$ cat src/rtl/mem_access_unit.sv
// MEM-stage load/store controller: checks alignment, runs the dcache req/hit handshake and formats sub-word data.
// Latency: >=2 cycles (accept in IDLE, hit in REQ, result held in DONE until MEM/WB captures it).
module mem_access_unit #(
    parameter int WORD_W = 32
) (
    input  logic              CLK,
    input  logic              nRST,
    input  logic              MemRead_MEM,
    input  logic              MemWrite_MEM,
    input  logic [2:0]        funct3_MEM,
    input  logic [WORD_W-1:0] alu_out_MEM,
    input  logic [WORD_W-1:0] store_data_MEM,
    input  logic              mem_advance,
    input  logic              dhit,
    input  logic [WORD_W-1:0] dmemload,
    output logic              dmemREN,
    output logic              dmemWEN,
    output logic [WORD_W-1:0] dmemaddr,
    output logic [WORD_W-1:0] dmemstore,
    output logic [3:0]        dmem_be,
    output logic [WORD_W-1:0] dmem_out,
    output logic              mem_busy,
    output logic              misaligned
);

    typedef enum logic [1:0] {IDLE, REQ, DONE} state_t;

    state_t            state_q, state_d;
    logic [WORD_W-1:0] addr_q, addr_d;
    logic [1:0]        size_q, size_d;
    logic              uns_q, uns_d;
    logic              rd_q, rd_d;
    logic              wr_q, wr_d;
    logic [WORD_W-1:0] store_q, store_d;
    logic [3:0]        be_q, be_d;
    logic [WORD_W-1:0] dmem_out_q, dmem_out_d;

    logic              req, illegal, accept, reject;
    logic [WORD_W-1:0] store_fmt;
    logic [3:0]        be_fmt;
    logic [7:0]        ld_byte;
    logic [15:0]       ld_half;
    logic [WORD_W-1:0] load_fmt;

    always_comb begin
        req     = MemRead_MEM | MemWrite_MEM;
        illegal = (MemRead_MEM & MemWrite_MEM)
                | (funct3_MEM == 3'b011) | (funct3_MEM == 3'b110) | (funct3_MEM == 3'b111)
                | ((funct3_MEM[1:0] == 2'b01) & alu_out_MEM[0])
                | ((funct3_MEM[1:0] == 2'b10) & (alu_out_MEM[1:0] != 2'b00));
        accept  = (state_q == IDLE) & req & ~illegal;
        reject  = (state_q == IDLE) & req & illegal;
    end

    // Stores are lane-positioned at accept time so REQ only replays registers.
    always_comb begin
        store_fmt = store_data_MEM;
        be_fmt    = 4'b1111;
        case (funct3_MEM[1:0])
            2'b00: begin
                store_fmt = {4{store_data_MEM[7:0]}};
                be_fmt    = 4'b0001 << alu_out_MEM[1:0];
            end
            2'b01: begin
                store_fmt = {2{store_data_MEM[15:0]}};
                be_fmt    = alu_out_MEM[1] ? 4'b1100 : 4'b0011;
            end
            default: ;
        endcase
    end

    always_comb begin
        case (addr_q[1:0])
            2'b00:   ld_byte = dmemload[7:0];
            2'b01:   ld_byte = dmemload[15:8];
            2'b10:   ld_byte = dmemload[23:16];
            default: ld_byte = dmemload[31:24];
        endcase
        ld_half = addr_q[1] ? dmemload[31:16] : dmemload[15:0];
        case (size_q)
            2'b00:   load_fmt = {{24{~uns_q & ld_byte[7]}}, ld_byte};
            2'b01:   load_fmt = {{16{~uns_q & ld_half[15]}}, ld_half};
            default: load_fmt = dmemload;
        endcase
    end

    always_comb begin
        state_d    = state_q;
        addr_d     = addr_q;
        size_d     = size_q;
        uns_d      = uns_q;
        rd_d       = rd_q;
        wr_d       = wr_q;
        store_d    = store_q;
        be_d       = be_q;
        dmem_out_d = dmem_out_q;
        case (state_q)
            IDLE: begin
                if (accept) begin
                    state_d = REQ;
                    addr_d  = alu_out_MEM;
                    size_d  = funct3_MEM[1:0];
                    uns_d   = funct3_MEM[2];
                    rd_d    = MemRead_MEM;
                    wr_d    = MemWrite_MEM;
                    store_d = store_fmt;
                    be_d    = be_fmt;
                end else if (reject) begin
                    dmem_out_d = '0;
                end
            end
            REQ: begin
                if (dhit) begin
                    state_d = DONE;
                    if (rd_q) dmem_out_d = load_fmt;
                end
            end
            DONE: begin
                if (mem_advance) state_d = IDLE;
            end
            default: state_d = IDLE;
        endcase
    end

    always_ff @(posedge CLK or negedge nRST) begin
        if (!nRST) begin
            state_q    <= IDLE;
            addr_q     <= '0;
            size_q     <= '0;
            uns_q      <= 1'b0;
            rd_q       <= 1'b0;
            wr_q       <= 1'b0;
            store_q    <= '0;
            be_q       <= '0;
            dmem_out_q <= '0;
        end else begin
            state_q    <= state_d;
            addr_q     <= addr_d;
            size_q     <= size_d;
            uns_q      <= uns_d;
            rd_q       <= rd_d;
            wr_q       <= wr_d;
            store_q    <= store_d;
            be_q       <= be_d;
            dmem_out_q <= dmem_out_d;
        end
    end

    // Gating with nRST keeps the input-dependent outputs quiet while held in reset.
    always_comb begin
        dmemREN    = (state_q == REQ) & rd_q;
        dmemWEN    = (state_q == REQ) & wr_q;
        dmemaddr   = {addr_q[WORD_W-1:2], 2'b00};
        dmemstore  = dmemWEN ? store_q : '0;
        dmem_be    = dmemWEN ? be_q : 4'b0000;
        dmem_out   = reject ? '0 : dmem_out_q;
        mem_busy   = nRST & (accept | (state_q == REQ));
        misaligned = nRST & reject;
    end

endmodule
$ cat config.mk
export PLATFORM = ihp-sg13g2
export DESIGN_NAME = mem_access_unit
export DESIGN_NICKNAME = d
export VERILOG_FILES = /design/src/rtl/mem_access_unit.sv
export SDC_FILE = /design/constraint.sdc
export NUM_CORES = 1
export LEC_CHECK = 0
export BUFFER_PORTS_ARGS = -buffer_cell sg13g2_buf_4
export CORE_MARGIN = 22
export CORE_UTILIZATION = 48
export CTS_CLUSTER_SIZE = 8
export DETAILED_ROUTE_END_ITERATION = 7
export GPL_ROUTABILITY_DRIVEN = 0
export GPL_TIMING_DRIVEN = 0
export PLACE_DENSITY = 0.87
export SLEW_MARGIN = 20
export SYNTH_ARGS = -nofsm -noshare
export SYNTH_HDL_FRONTEND = slang
export SYNTH_SLANG_ARGS = --single-unit
$ cat constraint.sdc
create_clock -name CLK -period 1.07 [get_ports CLK]
set_input_delay 0.107 -clock CLK [delete_from_list [all_inputs] [get_ports CLK]]
set_output_delay 0.107 -clock CLK [all_outputs]
set_load 0.01 [all_outputs]
==> results of run 1 <==
power by group:
group	total (mW)	internal [mW]	switching [mW]
Combinational	8.59	4.93	3.66
Sequential	8.47	7.68	0.790
Clock	3.56	2.25	1.31
Total	20.6	14.9	5.76
metal layers:
metal   track usage (%)  up-vias  part of all wire (%)
Metal5                0        -                  0.18
Metal1                -     3115                     -
Metal3             17.3      676                    39
Metal2             32.1     3637                    50
Metal4            0.762       26                    11
stage by stage:
stage | setup WS (ps) | cell area, sq um | total power, mW | setup TNS (ps)
floorplan | 53.5 | 11000 | 11.2 | 0
global placement | -133 | 14000 | 13.3 | -7980
detailed placement | -708 | 14500 | 13.7 | -70400
CTS | -264 | 17400 | 18.8 | -21590
global route | -372 | 18900 | 21.2 | -38880
finish | -317 | 18900 | 20.6 | -33760
layout by cell type, fill, tap and decap left out:
master	instances
buf_8	74
nand3b_1	1
inv_1	16
nand3_1	45
dfrbpq_2	5
o21ai_1	56
a22oi_1	33
and2_1	59
or2_2	1
buf_1	94
dfrbpq_1	102
tielo	2
nand2b_1	12
mux2_1	58
nor2b_1	17
nor2_2	3
nor3_2	2
xor2_1	1
and2_2	13
a21o_1	2
buf_4	180
a221oi_1	2
dlygate4sd3_1	31
nor3_1	1
nor2b_2	4
buf_16	65
nor4_2	1
nor2_1	9
a21oi_1	45
nand2_1	60
buf_2	18
nand2_2	18
mux4_1	2
or3_1	7
a21oi_2	11
area by class of cell:
class / instances / area, sq um / share of cell area (%)
Timing Repair Buffer: 364 / 6390 / 33.7
Clock inverter: 5 / 27.2 / 0.144
Buffer: 81 / 1520 / 8.00
Tie cell: 2 / 14.5 / 0.0766
Clock buffer: 17 / 749 / 3.95
Sequential cell: 107 / 5250 / 27.7
Inverter: 11 / 59.9 / 0.316
Multi-Input combinational cell: 463 / 4940 / 26.1
worst reg2reg max path, delay by kind of cell, from the launching register on:
kind,cells,stage delay (ps)
AO/OA/AOI/OAI,2,270
buffers and inverters,3,280
flip-flops,1,240
multiplexers,1,240
AND/OR/NAND/NOR,2,210
synth_stat cells, drive strengths merged:
library cell	count	share of area [%]
dfrbpq	107	48
buf	88	8.8
nand2	78	5.1
and2	72	5.9
mux2	58	9.5
a21oi	56	4.7
o21ai	56	4.6
nand3	45	3.7
a22oi	33	3.2
nor2b	21	1.7
nand2b	12	0.99
nor2	12	0.79
inv	11	0.54
or3	7	0.81
nor3	3	0.25
a21o	2	0.23
a221oi	2	0.26
mux4	2	0.69
nand3b	1	0.12
nor4	1	0.20
or2	1	0.082
tielo	1	0.066
xor2	1	0.13
repair_timing:
item,CTS,global route
resized for setup,197,149
hold buffers,27,4
endpoints found under the hold margin,27,4
endpoints found under the setup margin,167,167
pin swaps,59,53
setup buffers,31,37
final timing paths:
| path | end | depth (start not counted) | startpoint | slack [ps] |
|---|---|---|---|---|
| max in group asynchronous | store_q[14] | 5 | nRST | 100 |
| worst min-delay path | addr_q[22] | 2 | alu_out_MEM[22] | 10 |
| worst min register to register | store_q[25] | 2 | store_q[25] | 290 |
| worst max register to register | dmem_out_q[9] | 8 | addr_q[1] | -290 |
| worst max-delay path | dmemstore[8] | 8 | state_q[1] | -320 |
| min in group asynchronous | dmem_out_q[8] | 2 | nRST | 180 |
sequential cells by signal, indices dropped and copies added, names as in the netlist:
| name | cells |
|---|---|
| addr_q | 32 |
| dmem_out_q | 32 |
| store_q | 32 |
| be_q | 4 |
| size_q | 2 |
| state_q | 2 |
| rd_q | 1 |
| uns_q | 1 |
| wr_q | 1 |
kinds of logic (layout without fill, tap and decap cells):
| logic type | Yosys count | count (layout) | share of synthesized area (%) |
|---|---|---|---|
| XOR/XNOR | 1 | 1 | 0.132 |
| AND/OR/NAND/NOR | 253 | 253 | 19.7 |
| other | 1 | 2 | 0.0658 |
| multiplexers | 60 | 60 | 10.2 |
| AO/OA/AOI/OAI | 149 | 149 | 13.0 |
| flip-flops | 107 | 107 | 47.5 |
| buffers and inverters | 99 | 478 | 9.30 |
==> results_dict.tcl, run 1 <==
set metrics [dict create \
    finalCritPeriodShare_pct 130 \
    hpwl_mm 25.0 \
    drive_above_1_share_pct 37.6 \
    critPathBufInv 5 \
    cts_tree "built" \
    end_kind "primary output" \
    setup_ws_ps -317 \
    yosysUniqueCellTypes 28 \
    worst-setup-path-type "reg2out" \
    syn_area_per_cell_sq_um 16.5 \
    path_cells "buf_8 -> nor2b_2 -> and2_2 -> buf_16 -> buf_16 -> buf_16 -> and2_2 -> buf_8" \
    setup_viol 173 \
    ctsHtreeMaxLevel 4 \
    ys_warn_count 1 \
    fin_util_pct 85.0 \
    io_buffer_count 206 \
    cp-start-kind "flip-flop" \
    clock.fmax_mhz 721 \
    track_usage_pct 12.1 \
    final_cells 1050 \
    die_height_microns 196 \
    coreArea_sq_um 22300 \
    arrival_ps 1280 \
    drt_iter0_drc 984 \
    cts.clk_slew.worst_paths_ps 30 \
    ant_nets 0 \
    cp.required_ps 960 \
    hold_violations 0 \
    syn_area_sq_um 11000 \
    clock_latency_ps 310 \
    peakVddDrop_mv 21.5 \
    wl_metal2_mm 21.8 \
    rsz0062_at_grt "yes" \
    powerDensity_nw_per_um2 1090 \
    wl_per_cell_microns 41.8 \
    outcome "finished with violations" \
    cpMostUsedCell "buf_16" \
    antenna_found_initial 0 \
    grt-ovfl-total 0 \
    metal3_length_mm 17.0 \
    syn_inst 670 \
    tightestPinTransition_ps 278 \
    first_pass_iters 5 \
    rows 39 \
    grt_max_degree 17 \
    cts_buffer_depth 2 \
    crit_path_top_delay_cell "dfrbpq_2" \
    maxSlewHeadroom_pct 88.9 \
    whs_ps 12.2 \
    synth_seq_cells 107 \
    cp_max_fo 8 \
    yosysSeqAreaShare_pct 47.5 \
    drc 0 \
    cts_root_buf "buf_8" \
    n_tap_cell 0 \
    start_util_pct 49.5 \
    nFillCells 569 \
    die_w_microns 196 \
    maxCapViolations 0 \
    metal4WireLength_mm 4.99 \
    post-route-min-period_ps 1390 \
    dp_cells 941 \
    violations "max-fanout violations, negative setup slack" \
    drv_fanout 1 \
    final.setup_skew_ps 16.8 \
    cts_buffers 17 \
    diodes 0 \
    wirelength_mm 43.9 \
    path_delay_family "buffers and inverters" \
    io_pins 209 \
    max_stage_delay_ps 210 \
    via_per_inst 7.10 \
    vias 7454 \
    dieArea_sq_um 38200 \
    numClockSinks 107 \
    maxSlewViolCount 0 \
    grt_pass1_wl_mm 51.7 \
    fin_nets 1152 \
    hold_class "in2reg" \
    grt_pass1_vias 6611 \
    leakage_nw 500 \
    syn2layout_area_growth_pct 71.8 \
]
Note: power is estimated with default switching activity, not from simulation.
==> run 2: changes to the inputs <==
SKIP_LAST_GASP = 1   (was default)
==> results_dict.tcl, run 2 (synthesis results as in run 1) <==
set metrics [dict create \
    gr-max-usage-layer "Metal2" \
    min_to "addr_q[22]" \
    setup_ws_ps -333 \
    die_height_microns 196 \
    drt_iter0_drc 998 \
    grt_use_metal2_pct 32.6 \
    peakVddDrop_mv 9.15 \
    grt_max_degree 17 \
    numClockSinks 107 \
    rsz0062_at_grt "yes" \
    track_usage_pct 12.2 \
    start_util_pct 49.5 \
    clock_latency_ps 310 \
    worst-setup-path-type "reg2out" \
    cp_max_fo 5 \
    clock.fmax_mhz 713 \
    outcome "finished with violations" \
    cts_tree "built" \
    fin_setup_tns_ps -36570 \
    maxCapViolations 0 \
    via_per_inst 7.18 \
    whs_ps 9.72 \
    path_cells "buf_8 -> nor2b_2 -> and2_2 -> buf_16 -> buf_2 -> buf_8 -> and2_1 -> buf_8" \
    first_pass_iters 5 \
    max_stage_delay_ps 210 \
    n_tap_cell 0 \
    cts_buffers 17 \
    cts_root_buf "buf_8" \
    diodes 0 \
    arrival_ps 1300 \
    leakage_nw 495 \
    antenna_found_initial 0 \
    cp.required_ps 960 \
    min-delay-start "alu_out_MEM[22]" \
    path_delay_family "buffers and inverters" \
    cts_buffer_depth 2 \
    ant_nets 0 \
    vias 7624 \
    wirelength_mm 45.0 \
    rrSetupSlack_ps -330 \
    cpMostUsedCell "buf_8" \
    end_kind "primary output" \
    finalCritPeriodShare_pct 131 \
    io_pins 209 \
    reg2reg_to "dmem_out_q[9]" \
    die_w_microns 196 \
    place_ws_ps -708 \
    hpwl_mm 25.0 \
    maxSlewViolCount 0 \
    rows 39 \
    powerDensity_nw_per_um2 1090 \
    hold_violations 0 \
    coreArea_sq_um 22300 \
    grt-ovfl-total 0 \
    final.setup_skew_ps 12.9 \
    r2r-start "state_q[0]" \
    rr_worst_depth 10 \
    syn2layout_area_growth_pct 72.3 \
    dieArea_sq_um 38200 \
    tightestPinTransition_ps 296 \
    grt_pass1_vias 6561 \
    hold_path_depth 2 \
    drc 0 \
    ctsHtreeMaxLevel 4 \
    crit_path_top_delay_cell "dfrbpq_2" \
    wl_per_cell_microns 42.4 \
    cp-start-kind "flip-flop" \
    nFillCells 583 \
    use_metal4_pct 0.554 \
    maxSlewHeadroom_pct 88.2 \
    post-route-min-period_ps 1400 \
    fin_nets 1164 \
    reg_top3 "addr_q: 32 flops, dmem_out_q: 32 flops, store_q: 32 flops" \
    drv_fanout 1 \
    grt_pass1_wl_mm 52.0 \
    setup_viol 173 \
    fin_util_pct 85.2 \
    cts.clk_slew.worst_paths_ps 30 \
    io_buffer_count 206 \
    final_cell_mix "buf_4, buf_1, dfrbpq_1" \
    final_common_cell "buf_4" \
    critPathBufInv 5 \
    use_metal3_pct 17.4 \
    violations "max-fanout violations, negative setup slack" \
    hold_class "in2reg" \
    drive_above_1_share_pct 36.4 \
]
-- run 2: final cells by class --
| cell class | count | area [sq um] | area share, % |
|---|---|---|---|
| clock buffer | 17 | 749 | 3.95 |
| sequential | 107 | 5250 | 27.6 |
| timing repair buffer | 376 | 6520 | 34.4 |
| inverter | 11 | 59.9 | 0.315 |
| multi-input combinational | 463 | 4900 | 25.8 |
| clock inverter | 5 | 27.2 | 0.143 |
| buffer | 81 | 1460 | 7.71 |
| tie | 2 | 14.5 | 0.0764 |
-- run 2: worst reg2reg max path, stage delays in order (launching register included) --
cell,delay [ps]
dfrbpq_2,210
buf_1,80
nand2b_1,60
buf_2,100
buf_8,90
buf_8,70
a21oi_2,170
buf_1,140
nand3_1,140
a22oi_1,140
nand2_1,60
-- run 2: worst max path at each step --
stage | to | from | depth (start not counted) | slack (ps)
after floorplan | dmem_out_q[0] | state_q[0] | 7 | 50
after global placement | mem_busy | alu_out_MEM[0] | 9 | -130
after detailed placement | dmem_out[29] | alu_out_MEM[0] | 10 | -710
after CTS | mem_busy | state_q[0] | 9 | -260
after global routing | dmem_out_q[9] | state_q[0] | 10 | -380
final | dmemstore[1] | state_q[1] | 8 | -330
-- run 2: power by group --
group	internal (mW)	switching, mW
logic	4.89	3.72
clock network	2.26	1.36
registers	7.67	0.791
total	14.8	5.87
-- run 2: through the flow --
stage,instances,area (sq um),total power [mW]
final,1062,19000,20.7
after global routing,1062,19000,21.2
after CTS,1017,17400,18.7
after detailed placement,941,14500,13.7
after global placement,877,14000,13.3
after floorplan,671,11000,11.2
-- run 2: per-layer routing --
layer | wire length [microns] | part of all wire [%]
Metal2 | 22200 | 49
Metal3 | 17400 | 39
Metal4 | 5410 | 12
Metal5 | 58 | 0.13
-- run 2: repair_timing --
item	CTS	global route
hold buffers	27	5
setup endpoints to repair	167	167
setup buffers	31	47
pin swaps	59	45
cloned	0	0
gates resized for setup	193	138
hold endpoints to repair	27	5
